[src/rtl/montar_pin_pkg.sv]
// Shared types for the keypad -> PIN verifier link.
// Holds the pinPac_t bundle, key codes and the collector state enum.
package montar_pin_pkg;

   typedef struct packed {
      logic       status;
      logic [3:0] digit1;
      logic [3:0] digit2;
      logic [3:0] digit3;
      logic [3:0] digit4;
   } pinPac_t;

   localparam logic [3:0] KEY_BACK    = 4'hA;
   localparam logic [3:0] KEY_ENTER   = 4'hB;
   localparam logic [3:0] DIGIT_BLANK = 4'hF;

   typedef enum logic [1:0] {
      COLLECT,
      SEND,
      WAIT_RESULT,
      FLUSH
   } pin_state_t;

   function automatic logic is_digit(input logic [3:0] c);
      return (c <= 4'd9);
   endfunction

endpackage

[src/rtl/montar_pin_timer.sv]
// Inactivity timer for the PIN collector.
// Clear wins over enable; expire is a one-cycle flag at count TIMEOUT_CYCLES-1.
module pin_timeout_timer #(
   parameter int TIMEOUT_CYCLES = 5000
) (
   input  logic i_clk,
   input  logic i_rst_n,
   input  logic i_clr,
   input  logic i_en,
   output logic o_expire
);

   localparam int CW = (TIMEOUT_CYCLES > 1) ? $clog2(TIMEOUT_CYCLES) : 1;
   localparam logic [CW-1:0] LAST = CW'(TIMEOUT_CYCLES - 1);

   logic [CW-1:0] r_cnt;
   logic          w_hit;

   assign w_hit    = (r_cnt == LAST);
   assign o_expire = i_en & ~i_clr & w_hit;

   // Idle counter: reload on clear, wrap after the expiry cycle.
   always_ff @(posedge i_clk or negedge i_rst_n) begin
      if (!i_rst_n) begin
         r_cnt <= '0;
      end else if (i_clr) begin
         r_cnt <= '0;
      end else if (i_en) begin
         r_cnt <= w_hit ? '0 : r_cnt + 1'b1;
      end
   end

endmodule

[src/rtl/montar_pin.sv]
// Keypad PIN assembler: collects 4 digits, submits a pinPac_t, waits for result.
// Optional AUTO_SUBMIT_EN: 4th digit submits directly, KEY_ENTER is ignored.
module montar_pin
   import montar_pin_pkg::*;
#(
   parameter int TIMEOUT_CYCLES = 5000,
   parameter int HOLD_CYCLES    = 2
) (
   input  logic       clk,
   input  logic       rst,
   input  logic       key_valid,
   input  logic [3:0] key_code,
   input  logic       result_valid,
   output pinPac_t    pin_out,
   output logic [2:0] digit_count,
   output logic       busy,
   output logic       entry_error
);

   localparam int HW = (HOLD_CYCLES > 1) ? $clog2(HOLD_CYCLES) : 1;
   localparam logic [HW-1:0] HOLD_LAST = HW'(HOLD_CYCLES - 1);

   pin_state_t    r_state;
   logic [3:0]    r_dig [4];
   logic [2:0]    r_cnt;
   logic [HW-1:0] r_hold;
   logic          r_status;
   logic          r_busy;
   logic          r_err;

   logic       w_key;
   logic       w_dig;
   logic       w_back;
   logic       w_enter;
   logic       w_accept;
   logic       w_clr;
   logic       w_en;
   logic       w_expire;
   logic [1:0] w_slot;
   logic [1:0] w_last;

   assign w_key  = key_valid & (r_state == COLLECT);
   assign w_dig  = w_key & is_digit(key_code);
   assign w_back = w_key & (key_code == KEY_BACK);
`ifdef AUTO_SUBMIT_EN
   assign w_enter = 1'b0;
`else
   assign w_enter = w_key & (key_code == KEY_ENTER);
`endif
   assign w_accept = w_dig | w_back | w_enter;
   assign w_clr    = w_accept | (r_state == FLUSH);
   assign w_en     = ((r_state == COLLECT) & (r_cnt != 3'd0))
                   | (r_state == WAIT_RESULT);
   assign w_slot   = r_cnt[1:0];
   assign w_last   = r_cnt[1:0] - 2'd1;

   pin_timeout_timer #(
      .TIMEOUT_CYCLES(TIMEOUT_CYCLES)
   ) u_timer (
      .i_clk   (clk),
      .i_rst_n (rst),
      .i_clr   (w_clr),
      .i_en    (w_en),
      .o_expire(w_expire)
   );

   assign pin_out     = {r_status, r_dig[0], r_dig[1], r_dig[2], r_dig[3]};
   assign digit_count = r_cnt;
   assign busy        = r_busy;
   assign entry_error = r_err;

   // Collector FSM with registered status/busy/error and digit slots.
   always_ff @(posedge clk or negedge rst) begin
      if (!rst) begin
         r_state  <= COLLECT;
         r_cnt    <= 3'd0;
         r_hold   <= '0;
         r_status <= 1'b0;
         r_busy   <= 1'b0;
         r_err    <= 1'b0;
         for (int i = 0; i < 4; i++) r_dig[i] <= DIGIT_BLANK;
      end else begin
         r_err <= 1'b0;
         unique case (r_state)
            COLLECT: begin
               if (w_dig) begin
                  if (r_cnt != 3'd4) begin
                     r_dig[w_slot] <= key_code;
                     r_cnt         <= r_cnt + 3'd1;
`ifdef AUTO_SUBMIT_EN
                     if (r_cnt == 3'd3) begin
                        r_state  <= SEND;
                        r_status <= 1'b1;
                        r_busy   <= 1'b1;
                        r_hold   <= '0;
                     end
`endif
                  end
               end else if (w_back) begin
                  if (r_cnt != 3'd0) begin
                     r_dig[w_last] <= DIGIT_BLANK;
                     r_cnt         <= r_cnt - 3'd1;
                  end
               end else if (w_enter) begin
                  if (r_cnt == 3'd4) begin
                     r_state  <= SEND;
                     r_status <= 1'b1;
                     r_busy   <= 1'b1;
                     r_hold   <= '0;
                  end else begin
                     r_err   <= 1'b1;
                     r_state <= FLUSH;
                  end
               end else if (w_expire) begin
                  r_err   <= 1'b1;
                  r_state <= FLUSH;
               end
            end
            SEND: begin
               if (r_hold == HOLD_LAST) begin
                  r_status <= 1'b0;
                  r_state  <= WAIT_RESULT;
               end else begin
                  r_hold <= r_hold + 1'b1;
               end
            end
            WAIT_RESULT: begin
               if (result_valid) begin
                  r_busy  <= 1'b0;
                  r_state <= FLUSH;
               end else if (w_expire) begin
                  r_err   <= 1'b1;
                  r_busy  <= 1'b0;
                  r_state <= FLUSH;
               end
            end
            FLUSH: begin
               r_cnt   <= 3'd0;
               r_state <= COLLECT;
               for (int i = 0; i < 4; i++) r_dig[i] <= DIGIT_BLANK;
            end
            default: r_state <= FLUSH;
         endcase
      end
   end

endmodule

[config.mk]
export PLATFORM = ihp-sg13g2
export DESIGN_NAME = montar_pin
export DESIGN_NICKNAME = d
export VERILOG_FILES = /design/src/rtl/montar_pin_pkg.sv /design/src/rtl/montar_pin_timer.sv /design/src/rtl/montar_pin.sv
export SDC_FILE = /design/constraint.sdc
export NUM_CORES = 1
export LEC_CHECK = 0
export BUFFER_PORTS_ARGS = -buffer_cell sg13g2_buf_2
export CAP_MARGIN = 20
export CORE_MARGIN = 24
export CORE_UTILIZATION = 41
export DETAILED_ROUTE_END_ITERATION = 10
export PLACE_DENSITY = 0.7
export SLEW_MARGIN = 20
export SYNTH_ARGS = -nofsm -noshare
export SYNTH_HDL_FRONTEND = slang
export SYNTH_SLANG_ARGS = --single-unit
[constraint.sdc]
create_clock -name clk -period 2.5 [get_ports clk]
set_clock_uncertainty 0.2 [all_clocks]
set_input_delay 0.5 -clock clk [delete_from_list [all_inputs] [get_ports clk]]
set_output_delay 0.5 -clock clk [all_outputs]
set_load 0.03 [all_outputs]
[ihp-sg13g2_excerpts/config.mk]
# Excerpt of ihp-sg13g2/config.mk
# The design's config.mk overrides what is set with ?=.
export DONT_USE_CELLS += \
sg13g2_lgcp_1 \
sg13g2_sighold \
sg13g2_slgcp_1 \
sg13g2_dfrbp_2
export IO_PLACER_V ?= Metal2
export IO_PLACER_H ?= Metal3
export MIN_ROUTING_LAYER    ?= Metal2
export MAX_ROUTING_LAYER    ?= Metal5
[ihp-sg13g2_excerpts/tech.lef]
# Excerpt of ihp-sg13g2/lef/sg13g2_tech.lef
LAYER Metal2
  TYPE ROUTING ;
  DIRECTION VERTICAL ;
  PITCH 0.48 ;
  WIDTH 0.20 ;
END Metal2
LAYER Metal3
  TYPE ROUTING ;
  DIRECTION HORIZONTAL ;
  PITCH 0.42 ;
  WIDTH 0.20 ;
END Metal3
LAYER Metal4
  TYPE ROUTING ;
  DIRECTION VERTICAL ;
  PITCH 0.48 ;
  WIDTH 0.20 ;
END Metal4
LAYER Metal5
  TYPE ROUTING ;
  DIRECTION HORIZONTAL ;
  PITCH 0.42 ;
  WIDTH 0.20 ;
END Metal5
# Excerpt of ihp-sg13g2/lef/sg13g2_stdcell.lef
SITE CoreSite
  CLASS CORE ;
  SIZE 0.48 BY 3.78 ;
END CoreSite
[ihp-sg13g2_excerpts/setRC.tcl]
# Excerpt of ihp-sg13g2/setRC.tcl
# kohm/um and pF/um, for estimates until the routed wires are extracted.
set_layer_rc -layer Metal2 -resistance 2.53519E-03 -capacitance 1.69121E-04
set_layer_rc -layer Metal3 -resistance 1.54329E-03 -capacitance 1.82832E-04
set_layer_rc -layer Metal4 -resistance 6.31424E-04 -capacitance 1.66454E-04
set_layer_rc -layer Metal5 -resistance 6.84051E-04 -capacitance 8.57431E-05
set_wire_rc -signal -resistance 2.07259E-03 -capacitance 1.73072E-04
set_wire_rc -clock -resistance 2.48603E-03 -capacitance 1.44812E-04
[ihp-sg13g2_excerpts/cells.lib]
/* An excerpt, not the whole library; the values are those that the flow read. It holds, for a
   selection of cell families, the type with the most instances after synthesis of the first run. It
   also covers part of the worst setup path after layout of the first run. Delay tables are given
   for some arcs of that path. Where several tables fit an arc's edges, the slowest sets its delay;
   tables that set no delay on this path are left out. Everything else is left out. */
/* ihp-sg13g2/lib/sg13g2_stdcell_typ_1p20V_25C.lib */
library (sg13g2_stdcell_typ_1p20V_25C) {
  delay_model : table_lookup;
  capacitive_load_unit (1,pf);
  leakage_power_unit : "1pW";
  time_unit : "1ns";
  voltage_unit : "1V";
  nom_temperature : 25;
  nom_voltage : 1.2;
  operating_conditions (sg13g2_stdcell_typ_1p20V_25C) {
    process : 1;
    temperature : 25;
    voltage : 1.2;
  }
  lu_table_template (TIMING_DELAY_7x7ds1) {
    variable_1 : input_net_transition;
    variable_2 : total_output_net_capacitance;
  }
  cell (sg13g2_a21oi_1) {
    area : 9.072;
    cell_leakage_power : 114.477;
    pin (Y) {
      direction : "output";
      function : "!((A1*A2)+B1)";
    }
    pin (A1) {
      direction : "input";
      capacitance : 0.00301392;
    }
    pin (A2) {
      direction : "input";
      capacitance : 0.00304949;
    }
    pin (B1) {
      direction : "input";
      capacitance : 0.00287829;
    }
  }
  cell (sg13g2_a21oi_2) {
    area : 14.5152;
    pin (Y) {
      direction : "output";
      function : "!((A1*A2)+B1)";
      timing () {
        related_pin : "B1";
        timing_sense : negative_unate;
        timing_type : combinational;
        when : "(A1 * !A2)";
        cell_rise (TIMING_DELAY_7x7ds1) {
          index_1 ("0.0186, 0.0966, 0.174, 0.3294, 0.6408, 1.263, 2.5074");
          index_2 ("0.001, 0.0468, 0.078, 0.1296, 0.216, 0.36, 0.6");
          values ( \
            "0.0401992, 0.177198, 0.267732, 0.416975, 0.666553, 1.08196, 1.77466", \
            "0.0660543, 0.212434, 0.303201, 0.452871, 0.702881, 1.11871, 1.81278", \
            "0.0811689, 0.246335, 0.338157, 0.487712, 0.737717, 1.15453, 1.84717", \
            "0.101726, 0.305888, 0.406276, 0.560024, 0.810386, 1.22611, 1.91903", \
            "0.129708, 0.396979, 0.519972, 0.694218, 0.957056, 1.37613, 2.06865", \
            "0.166471, 0.522301, 0.680492, 0.899651, 1.20706, 1.66057, 2.36242", \
            "0.214104, 0.6855, 0.900527, 1.18816, 1.58371, 2.13, 2.91472" \
          );
        }
      }
    }
    pin (A1) {
      direction : "input";
      capacitance : 0.00581304;
    }
    pin (A2) {
      direction : "input";
      capacitance : 0.00608028;
    }
    pin (B1) {
      direction : "input";
      capacitance : 0.00564011;
    }
  }
  cell (sg13g2_and3_1) {
    area : 12.7008;
    pin (X) {
      direction : "output";
      function : "(A*B*C)";
      timing () {
        related_pin : "C";
        timing_sense : positive_unate;
        timing_type : combinational;
        cell_rise (TIMING_DELAY_7x7ds1) {
          index_1 ("0.0186, 0.0966, 0.174, 0.3294, 0.6408, 1.263, 2.5074");
          index_2 ("0.001, 0.0234, 0.039, 0.0648, 0.108, 0.18, 0.3");
          values ( \
            "0.102966, 0.178324, 0.22243, 0.294124, 0.413739, 0.612853, 0.944214", \
            "0.132, 0.208011, 0.252019, 0.323793, 0.443281, 0.642261, 0.973695", \
            "0.152779, 0.230248, 0.274508, 0.346346, 0.466001, 0.665074, 0.997022", \
            "0.18448, 0.264937, 0.309197, 0.381143, 0.500783, 0.699853, 1.03113", \
            "0.230182, 0.31692, 0.361601, 0.433694, 0.553215, 0.752401, 1.08406", \
            "0.288852, 0.39, 0.4359, 0.508476, 0.62829, 0.827051, 1.15799", \
            "0.366046, 0.489932, 0.541633, 0.617824, 0.73948, 0.938305, 1.27002" \
          );
        }
      }
    }
    pin (A) {
      direction : "input";
      capacitance : 0.00253572;
    }
    pin (B) {
      direction : "input";
      capacitance : 0.00251441;
    }
    pin (C) {
      direction : "input";
      capacitance : 0.00252248;
    }
  }
  cell (sg13g2_dfrbpq_1) {
    area : 48.9888;
    cell_leakage_power : 510.516;
    pin (Q) {
      direction : "output";
      function : "IQ";
    }
    pin (CLK) {
      direction : "input";
      capacitance : 0.00276968;
    }
    pin (D) {
      direction : "input";
      capacitance : 0.00141962;
    }
    pin (RESET_B) {
      direction : "input";
      capacitance : 0.00508666;
    }
    ff (IQ,IQN) {
      clear : "RESET_B'";
      clocked_on : "CLK";
      next_state : "D";
    }
  }
  cell (sg13g2_inv_1) {
    area : 5.4432;
    cell_leakage_power : 63.0032;
    pin (Y) {
      direction : "output";
      function : "!(A)";
    }
    pin (A) {
      direction : "input";
      capacitance : 0.00286745;
    }
  }
  cell (sg13g2_nand2_1) {
    area : 7.2576;
    cell_leakage_power : 81.2456;
    pin (Y) {
      direction : "output";
      function : "!(A*B)";
    }
    pin (A) {
      direction : "input";
      capacitance : 0.00288593;
    }
    pin (B) {
      direction : "input";
      capacitance : 0.00297812;
    }
  }
  cell (sg13g2_nor2_1) {
    area : 7.2576;
    cell_leakage_power : 82.9235;
    pin (Y) {
      direction : "output";
      function : "!(A+B)";
    }
    pin (A) {
      direction : "input";
      capacitance : 0.00304068;
    }
    pin (B) {
      direction : "input";
      capacitance : 0.00291906;
    }
  }
}
**Use of the excerpt's cells after synthesis of the first run**

Cells by type:

| cell type | count | total area (um^2) |
|---|---|---|
| dfrbpq_1 | 38 | 1861.6 |
| inv_1 | 29 | 157.9 |
| nor2_1 | 28 | 203.2 |
| nand2_1 | 27 | 196.0 |
| a21oi_1 | 21 | 190.5 |
| and3_1 | 3 | 38.1 |
| a21oi_2 | 1 | 14.5 |
| types not in the excerpt (26) | 122 | 1395.2 |
| total | 269 | 4056.9 |

**Worst setup path after layout of the first run, arc by arc**

Loads are pin plus wire capacitance. Wire resistance can move a delay away from a plain table lookup.

- Path type: input to register
- Input arrival: 0.5000 ns

Arc by arc:

| cell type | timing arc | edges | input wire delay (ns) | input transition (ns) | output load (pF) | arc delay (ns) | output arrival (ns) |
|---|---|---|---|---|---|---|---|
| buf_2 | A -> X | fall -> fall | 0.0001 | 0.0002 | 0.0316 | 0.0930 | 0.5930 |
| o21ai_1 | A1 -> Y | fall -> rise | 0.0005 | 0.0598 | 0.0106 | 0.1496 | 0.7432 |
| and3_1 | C -> X | rise -> rise | 0.0000 | 0.1409 | 0.0233 | 0.2200 | 0.9632 |
| buf_1 | A -> X | rise -> rise | 0.0003 | 0.1076 | 0.0384 | 0.1941 | 1.1576 |
| nor3_2 | B -> Y | rise -> fall | 0.0004 | 0.1621 | 0.0103 | 0.0841 | 1.2421 |
| a21oi_2 | B1 -> Y | fall -> rise | 0.0001 | 0.0670 | 0.0254 | 0.1321 | 1.3743 |
| mux2_1 | S -> X | rise -> fall | 0.0002 | 0.1354 | 0.0028 | 0.1879 | 1.5624 |

- Arrival: 1.5624 ns
- Required time: 2.4100 ns
- Path slack: 0.8476 ns

==> results.py, run 1 <==
metrics = {
    "sta": {
        "period_needed_ns": 1.652,
        "final_min_period_over_clock_period": 0.6609,
        "rsz0062_at_grt": "no",
        "fmax_mhz": 605.2,
        "fin_ws_ns": 0.8477,
        "final-hold-violation-count": 0,
        "final_report_max_slew_violation_count": 0,
        "slew_headroom": 0.8289,
        "setup-tns-final_ns": 0,
        "report.final.setup_viol": 0,
        "fanout_violations": 0,
        "max_slew.worst_pin.slew_ns": 0.4290,
    },
    "worst_setup_path": {
        "r2r.worst_path.cells": 6,
        "cp-end-kind": "register",
        "rr_startpoint": "r_state[0]$_DFFE_PN0P_",
        "cp_data_required_time_ns": 2.41,
        "critical_path_class": "in -> reg",
        "reg2reg_slack_ns": 0.95,
        "crit_fanout": 8,
        "crit_start": "key_code[1]",
        "cp-start-kind": "input port",
        "critPathArrivalTime_ns": 1.56,
        "worstReg2RegEnd": "pin_out[8]$_DFFE_PN1P_",
        "critical_path_end": "pin_out[8]$_DFFE_PN1P_",
    },
    "route": {
        "drc": 0,
        "initialDrtViolationCount": 146,
        "route.detailed.wl_per_inst_um": 24.16,
        "drt-vias-per-instance": 6.218,
        "drt_first_pass_iters": 4,
        "vias": 1940,
        "drtAntennaViolNets": 0,
        "route.final.wire_length_um": 7538,
    },
    "clock_tree": {
        "cts_post_setup_buffers_inserted": 0,
        "clk_transition_reported_paths_ns": 0.04,
        "ctsLongestPathBuffers": 2,
        "cts_hold_buffers": 0,
        "clock_sink_count": 38,
        "htreeDepth": 3,
        "cts-resized-gates": 0,
        "cts_made_buffers": 9,
        "clock_network_latency_to_the_later_pin_of_the_worst_skew_pair_ns": 0.23,
        "clk_root_buffer_cell": "buf_4",
        "cts_tree": "built",
    },
    "placed_design": {
        "io_buffer_count": 29,
        "place_inst": 301,
        "place.gp.congestion": 0.4930,
        "post_dp_hpwl_um": 5981,
        "pre_cts_ws_ns": 0.6248,
    },
    "grt": {
        "groute.usage.overall": 0.05033,
        "grt_antenna_before_repair": 0,
        "first_pass_grt_wire_length_um": 12330,
        "grt_remaining_overflow": 0,
        "grt_max_degree": 9,
        "grt_pass1_vias": 2004,
    },
    "final_layout": {
        "n_antenna_cell": 0,
        "area_of_combinational_cells_with_multiple_inputs_mm2": 0.001901,
        "register_area_mm2": 0.001862,
        "drive_gt1_frac": 0.1410,
        "nFillCells": 570,
        "areaGrowthSynthToFinish_pct": 9.124,
        "final_nets": 320,
        "final_core_util": 0.4715,
        "finish.cell_count_without_fillers": 312,
    },
    "hold_path": {
        "worst_hold_path_type": "reg -> reg",
    },
    "yosys": {
        "synthesis.instances": 269,
        "yosys.area.top_type": "dfrbpq_1",
        "synth.area.top_cells": "dfrbpq_1 (46%), nor2_1 (5.0%), nand2_1 (4.8%)",
        "syn_nets": 277,
        "yosysSeqAreaShare": 0.4589,
        "syn-cell-area_mm2": 0.004057,
        "post_synth_most_frequent_cells": "dfrbpq_1 (38), inv_1 (29), nor2_1 (28), nand2_1 (27), a21oi_1 (21)",
        "synth_top_flop_cell": "dfrbpq_1",
        "synth.avg_cell_area_um2": 15.08,
        "yosysMostFrequentCell": "dfrbpq_1",
        "synth_seq_cells": 38,
        "ys_types": 33,
        "synth_top_area_share": 0.4589,
        "ys.warnings.count": 1,
    },
    "pwr": {
        "irDropWorstVdd_mv": 4.847,
        "leakagePower_nw": 326.9,
        "power.total_mw": 2.311,
        "cellPowerDensity_mw_per_mm2": 522.1,
    },
    "floorplanning": {
        "floorplan.die.width_um": 147.5,
        "start_util": 0.4321,
        "floorplan.tapcells": 0,
        "placement_rows": 25,
        "core_region_area_mm2": 0.009390,
        "die_h_um": 147.5,
        "boundaryPins": 30,
        "fp.dieArea_mm2": 0.02175,
    },
    "flow_run": {
        "timing.max_cap.violations": 0,
    },
    "status": {
        "outcome": "finished clean",
    },
}
[placed cells by master (no fill, tap or decap), drive strengths merged]
cell and instances:
buf 52, dfrbpq 38, inv 31, nor2 29, nand2 27, a21oi 22, o21ai 20, nor3 14
xnor2 12, nor4 10, nand3 9, or2 6, a221oi 6, mux2 6, a21o 6, nand2b 4
nor2b 4, and2 4, and3 3, nand4 3, a22oi 2, nand3b 1, or3 1, xor2 1
or4 1
[through the flow]
stage / instance area, um^2 / hold slack (ns)
global placement: 4286 / 0.07312
floorplan: 4057 / 0.06119
detailed placement: 4286 / 0.07741
finish: 4427 / 0.08375
global route: 4427 / 0.1009
CTS: 4427 / 0.08805
[state kept, by name, summed over array words and instances (netlist names)]
name,count
pin_out,16
r_hold,1
r_state,2
entry_error,1
u_timer.r_cnt,13
r_status,1
busy,1
digit_count,3
[critical path, cell delays in order]
cell and delay [ns]:
buf_2 0.09, o21ai_1 0.15, and3_1 0.22, buf_1 0.19
nor3_2 0.08, a21oi_2 0.13, mux2_1 0.19
[worst min-delay path by stage]
stage,from,endpoint,slack (ns),cells past startpoint
after floorplan,pin_out[10]$_DFFE_PN1P_,pin_out[10]$_DFFE_PN1P_,0.06,2
after global placement,pin_out[4]$_DFFE_PN1P_,pin_out[4]$_DFFE_PN1P_,0.07,2
after detailed placement,pin_out[4]$_DFFE_PN1P_,pin_out[4]$_DFFE_PN1P_,0.08,2
after CTS,pin_out[4]$_DFFE_PN1P_,pin_out[4]$_DFFE_PN1P_,0.09,2
after global routing,pin_out[4]$_DFFE_PN1P_,pin_out[4]$_DFFE_PN1P_,0.10,2
final,pin_out[4]$_DFFE_PN1P_,pin_out[4]$_DFFE_PN1P_,0.08,2
[power by group]
| part | internal (mW) | switching (mW) |
|---|---|---|
| registers | 1.08 | 0.102 |
| clock network | 0.134 | 0.132 |
| logic | 0.320 | 0.543 |
| total | 1.53 | 0.777 |
[layout make-up]
cell class / count / share of cell area
multi-input cells: 191 / 0.4295
flip-flops and latches: 38 / 0.4205
repair buffers: 43 / 0.08238
inverters: 29 / 0.03566
clock buffers: 9 / 0.02951
clock inverters: 2 / 0.002459
[metal layers]
layer	vias to the layer above	wire length, um	track usage
Metal1	1029	-	-
Metal2	867	3678	0.1176
Metal3	44	3571	0.08685
Metal4	0	288	0
Metal5	-	0	0
[kinds of logic after synthesis]
logic type | count (synthesis) | synth area share
multiplexers | 6 | 0.02683
buffers and inverters | 40 | 0.07245
AND/OR/NAND/NOR | 116 | 0.2540
flip-flops | 38 | 0.4589
XOR/XNOR | 13 | 0.04651
AO/OA/AOI/OAI | 56 | 0.1413
Note: power is estimated with default switching activity, not from simulation.
==> run 2: changes to the inputs <==
- PLACE_DENSITY: 0.7 -> 0.73
- clock period: 2.5 -> 1.4 ns (I/O delays scaled with it)
==> run 2 against run 1 <==
Effect of this change:
- die area stayed put
- largest power group unchanged
- sequential power rose by 79%
- via count up 8.2%
- critical endpoint is now digit_count[1]$_DFFE_PN0P_
- final cell count grew 13%
- non-clock buffer count increased by 39
==> results.py, run 2 (synthesis results as in run 1) <==
metrics = {
    "clock_tree": {
        "clk_transition_reported_paths_ns": 0.05,
        "ctsLongestPathBuffers": 2,
        "htreeDepth": 3,
        "clock_network_latency_to_the_later_pin_of_the_worst_skew_pair_ns": 0.23,
        "cts_post_setup_buffers_inserted": 0,
        "clk_root_buffer_cell": "buf_4",
        "cts_made_buffers": 9,
        "cts_tree": "built",
        "clock_sink_count": 38,
    },
    "sta": {
        "max_slew.worst_pin.slew_ns": 0.3083,
        "slew_headroom": 0.8770,
        "final-hold-violation-count": 0,
        "final_report_max_slew_violation_count": 0,
        "fmax_mhz": 752.7,
        "whs_ns": 0.08024,
        "fin_ws_ns": 0.07138,
        "final_min_period_over_clock_period": 0.9490,
        "fanout_violations": 0,
        "report.final.setup_viol": 0,
        "period_needed_ns": 1.329,
        "setup-tns-final_ns": 0,
    },
    "worst_setup_path": {
        "cp-start-kind": "register",
        "crit_fanout": 4,
        "cp-end-kind": "register",
        "cp_data_required_time_ns": 1.31,
        "cell_by_cell_trace_of_the_critical_path": "or2_2 > buf_1 > or4_1 > mux2_1 > xnor2_1 > nor2_1",
        "worst_path_largest_cell_delay_ns": 0.23,
        "critical_path_class": "reg -> reg",
        "critPathArrivalTime_ns": 1.23,
        "cpMaxStageDelayCell": "or4_1",
    },
    "route": {
        "detail_route.wirelength.metal2_um": 4250,
        "route.final.wire_length_um": 8250,
        "drtAntennaViolNets": 0,
        "drt-vias-per-instance": 5.983,
        "wl_metal3_um": 3789,
        "drt_first_pass_iters": 4,
        "drc": 0,
        "route.detailed.wl_per_inst_um": 23.50,
        "initialDrtViolationCount": 155,
        "metal4_length_um": 210,
        "vias": 2100,
    },
    "floorplanning": {
        "start_util": 0.4321,
        "placement_rows": 25,
        "die_h_um": 147.5,
        "floorplan.die.width_um": 147.5,
        "floorplan.tapcells": 0,
        "core_region_area_mm2": 0.009390,
        "boundaryPins": 30,
        "fp.dieArea_mm2": 0.02175,
    },
    "grt": {
        "grt_pass1_vias": 2183,
        "grt_max_degree": 9,
        "grt_remaining_overflow": 0,
        "groute.usage.overall": 0.05448,
        "grt_antenna_before_repair": 0,
        "first_pass_grt_wire_length_um": 13400,
    },
    "final_layout": {
        "finish.cell_count_without_fillers": 351,
        "final_nets": 359,
        "nFillCells": 560,
        "post-route-cell-area_mm2": 0.004752,
        "final_core_util": 0.5061,
        "drive_gt1_frac": 0.1738,
        "final_cell_mix": "buf_1 (45), buf_2 (37), dfrbpq_1 (35), inv_1 (30), nor2_1 (27)",
        "layout_commonest_cell": "buf_1",
        "largest_register_ffs": 16,
        "n_antenna_cell": 0,
        "areaGrowthSynthToFinish_pct": 17.13,
    },
    "pwr": {
        "cellPowerDensity_mw_per_mm2": 907.0,
        "leakagePower_nw": 308.0,
        "power.total_mw": 4.310,
        "irDropWorstVdd_mv": 10.04,
    },
    "placed_design": {
        "place.gp.congestion": 0.4912,
        "io_buffer_count": 29,
        "pre_cts_ws_ns": -0.03558,
        "post_dp_hpwl_um": 6345,
        "place_inst": 340,
        "placement.cell_area_mm2": 0.004580,
    },
    "status": {
        "outcome": "finished clean",
    },
    "hold_path": {
        "worst_hold_path_type": "in -> async",
    },
    "flow_run": {
        "timing.max_cap.violations": 0,
    },
}
## run 2: what timing repair did
item                       in CTS  in global routing
setup endpoints to repair       0                 12
hold buffers                    0                  0
gates resized for setup         0                 11
## run 2: layout make-up
cell class	instances	area [um^2]	share of cell area
Timing Repair Buffer	82	662.3	0.1394
Inverter	29	159.7	0.03360
Sequential cell	38	1867	0.3929
Clock buffer	9	130.6	0.02749
Clock inverter	2	10.89	0.002291
Multi-Input combinational cell	191	1921	0.4044
## run 2: layer usage
| metal | GRT usage | part of all wire | up-vias |
|---|---|---|---|
| Metal2 | 0.1353 | 0.52 | 955 |
| Metal3 | 0.08782 | 0.46 | 35 |
| Metal4 | 0 | 0.025 | 0 |
| Metal1 | - | - | 1110 |
| Metal5 | 0 | 0 | - |
## run 2: worst paths after layout
path	from	end	slack, ns	cells after the start
max reg2reg	r_state[0]$_DFFE_PN0P_	digit_count[1]$_DFFE_PN0P_	0.07	6
min	rst	u_timer.r_cnt[3]$_DFFE_PN0P_	0.08	1
max	r_state[0]$_DFFE_PN0P_	digit_count[1]$_DFFE_PN0P_	0.07	6
max in group asynchronous	rst	digit_count[1]$_DFFE_PN0P_	0.61	2
min in group clk	result_valid	entry_error$_DFF_PN0_	0.08	3
min reg2reg	r_status$_DFFE_PN0P_	r_status$_DFFE_PN0P_	0.09	2
## run 2: power by group
group / switching, mW / internal, mW
registers: 0.178 / 1.93
logic: 1.03 / 0.669
clock network: 0.257 / 0.240
## run 2: worst max-delay path: cells and delay by family, from the launching register on
family                    cells  cell delay [ns]
xor gates and xnor gates      1             0.09
buffers and inverters         1             0.11
DFF                           1             0.22
muxes                         1             0.13
and+or+nand+nor               3             0.46
==> run 3: changes to the inputs <==
- GPL_ROUTABILITY_DRIVEN: unset -> 0
- PLACE_DENSITY: 0.73 -> 0.65
- SYNTH_HIERARCHICAL: unset -> 1
==> run 3 against run 2 <==
Effect of this change:
- routed wire length down 1.5%
- area after synthesis up 2.3%
- via count down 0.24%
- sequential power down 9%
- fmax down 3.0%
- flip-flop and latch count unchanged
- register-to-register slack worse by 0.04 ns
- non-clock buffer count up 16
==> results.py, run 3 <==
metrics = {
    "route": {
        "wl_metal3_um": 3514,
        "drt_first_pass_iters": 4,
        "drc": 0,
        "initialDrtViolationCount": 191,
        "route.detailed.wl_per_inst_um": 22.77,
        "drtAntennaViolNets": 0,
        "drt-vias-per-instance": 5.868,
        "route.final.wire_length_um": 8129,
        "vias": 2095,
        "detail_route.wirelength.metal2_um": 4344,
        "metal4_length_um": 270,
    },
    "final_layout": {
        "final_cell_mix": "buf_1 (58), buf_2 (42), dfrbpq_1 (33), inv_1 (25), nand2_1 (20)",
        "register_area_mm2": 0.001871,
        "n_antenna_cell": 0,
        "nFillCells": 560,
        "finish.cell_count_without_fillers": 357,
        "final_nets": 360,
        "drive_gt1_frac": 0.1989,
        "post-route-cell-area_mm2": 0.005019,
        "layout_commonest_cell": "buf_1",
        "area_of_combinational_cells_with_multiple_inputs_mm2": 0.002018,
        "largest_register_ffs": 16,
        "areaGrowthSynthToFinish_pct": 20.94,
    },
    "clock_tree": {
        "clk_transition_reported_paths_ns": 0.05,
        "clk_root_buffer_cell": "buf_4",
        "cts_tree": "built",
        "ctsLongestPathBuffers": 2,
        "clock_sink_count": 38,
        "cts_made_buffers": 9,
        "clock_network_latency_to_the_later_pin_of_the_worst_skew_pair_ns": 0.23,
        "cts_hold_buffers": 0,
        "htreeDepth": 3,
    },
    "worst_setup_path": {
        "cell_by_cell_trace_of_the_critical_path": "or2_1 > buf_2 > nor4_2 > a221oi_1 > a21o_2 > mux2_1",
        "critical_path_class": "reg -> reg",
        "critPathArrivalTime_ns": 1.28,
        "cp-start-kind": "register",
        "worst_path_largest_cell_delay_ns": 0.21,
        "cpMaxStageDelayCell": "dfrbpq_2",
        "cp_data_required_time_ns": 1.31,
        "crit_fanout": 4,
        "critPathTopFamily": "compound AO/OA/AOI/OAI gates",
        "cp-end-kind": "register",
        "worst-path-buf-inv": 1,
    },
    "placed_design": {
        "io_buffer_count": 29,
        "place_inst": 339,
        "placement.cell_area_mm2": 0.004779,
        "post_dp_hpwl_um": 6523,
    },
    "yosys": {
        "syn-cell-area_mm2": 0.004150,
        "yosysMostFrequentCell": "dfrbpq_1",
        "synth.avg_cell_area_um2": 15.96,
        "yosys.area.top_type": "dfrbpq_1",
        "synth_top_area_share": 0.4486,
        "synth.area.top_cells": "dfrbpq_1 (45%), a221oi_1 (6.6%), mux2_1 (6.1%)",
        "yosysSeqAreaShare": 0.4486,
        "syn_nets": 268,
        "synth_seq_cells": 38,
        "ys.warnings.count": 4,
        "synthesis.instances": 260,
        "synth_top_flop_cell": "dfrbpq_1",
        "post_synth_most_frequent_cells": "dfrbpq_1 (38), inv_1 (23), nand2_1 (21), nor2_1 (21), a221oi_1 (19)",
        "ys_types": 31,
    },
    "sta": {
        "report.final.setup_viol": 0,
        "final-hold-violation-count": 0,
        "rsz0062_at_grt": "yes",
        "max_slew.worst_pin.slew_ns": 0.2298,
        "period_needed_ns": 1.370,
        "final_min_period_over_clock_period": 0.9787,
        "fanout_violations": 0,
        "slew_headroom": 0.9083,
        "final_report_max_slew_violation_count": 0,
        "fmax_mhz": 729.8,
    },
    "flow_run": {
        "timing.max_cap.violations": 0,
    },
    "grt": {
        "grt_max_degree": 9,
        "grt_remaining_overflow": 0,
        "grt_pass1_vias": 2188,
        "groute.usage.overall": 0.05423,
        "grt_antenna_before_repair": 0,
        "first_pass_grt_wire_length_um": 13320,
    },
    "floorplanning": {
        "placement_rows": 25,
        "core_region_area_mm2": 0.009480,
        "fp.dieArea_mm2": 0.02208,
        "floorplan.die.width_um": 148.6,
        "die_h_um": 148.6,
        "floorplan.tapcells": 0,
        "boundaryPins": 30,
        "start_util": 0.4377,
    },
    "status": {
        "outcome": "finished clean",
    },
    "pwr": {
        "leakagePower_nw": 298.7,
        "irDropWorstVdd_mv": 5.309,
        "cellPowerDensity_mw_per_mm2": 815.7,
    },
    "hold_path": {
        "worst_hold_path_type": "in -> reg",
    },
}
-- run 3: logic make-up after synthesis --
family	Yosys count	share of synthesized area
flip-flops	38	0.4486
multiplexers	14	0.06122
AO/OA/AOI/OAI	51	0.1451
AND/OR/NAND/NOR	108	0.2396
buffers and inverters	40	0.07390
XOR/XNOR	9	0.03148
-- run 3: final cells by class --
class | instances | share of cell area
Clock buffer | 14 | 0.03326
Clock inverter | 2 | 0.002169
Inverter | 23 | 0.02495
Multi-Input combinational cell | 182 | 0.4020
Sequential cell | 38 | 0.3727
Timing Repair Buffer | 98 | 0.1649
-- run 3: metrics by stage --
step                power [mW]  hold WS, ns  setup WS [ns]  TNS (ns)    util
finish                   4.094      0.06231        0.02981         0  0.5294
floorplan                3.033      0.08826       -0.08628   -0.2983       -
global route             4.345      0.03788       -0.05745   -0.7639  0.5294
CTS                      4.088      0.04729       -0.01222  -0.01222  0.5238
detailed placement       3.520      0.08324        -0.1867    -3.310  0.5041
global placement         3.503      0.07710        -0.1498    -2.842  0.5041
-- run 3: timing repair --
item                                   4_1_cts  5_1_grt
setup buffers                                0        2
cloned                                       0        0
pin swaps                                    3        2
endpoints found under the hold margin        0        0
setup endpoints to repair                   21       31
gates resized for setup                      4       14
-- run 3: metal layers --
metal	GRT usage	vias to the layer above	share of wire
Metal1	-	1132	-
Metal2	0.1392	921	0.53
Metal3	0.08348	42	0.43
Metal4	0.0006272	0	0.033
Metal5	0	-	0
-- run 3: final timing paths --
kind	from	end	slack [ns]	cells after the start
worst max-delay path	r_state[0]$_DFFE_PN0P_	pin_out[9]$_DFFE_PN1P_	0.03	6
worst min-delay path	result_valid	entry_error$_DFF_PN0_	0.06	3
worst max register to register	r_state[0]$_DFFE_PN0P_	pin_out[9]$_DFFE_PN1P_	0.03	6
worst min register to register	pin_out[5]$_DFFE_PN1P_	pin_out[5]$_DFFE_PN1P_	0.09	2
max in group asynchronous	rst	pin_out[6]$_DFFE_PN1P_	0.60	3
min in group asynchronous	rst	digit_count[2]$_DFFE_PN0P_	0.09	1
-- run 3: worst reg2reg max path, stage delays in order, from the launching register on --
cell and delay, ns:
dfrbpq_2 0.21, or2_1 0.13, buf_2 0.09, nor4_2 0.13, a221oi_1 0.15, a21o_2 0.20
mux2_1 0.15
-- run 3: where the power goes --
part / internal, mW / switching [mW] / total, mW
sequential: 1.84 / 0.0833 / 1.93
combinational: 0.703 / 0.918 / 1.62
clock: 0.280 / 0.264 / 0.544
total: 2.83 / 1.27 / 4.09
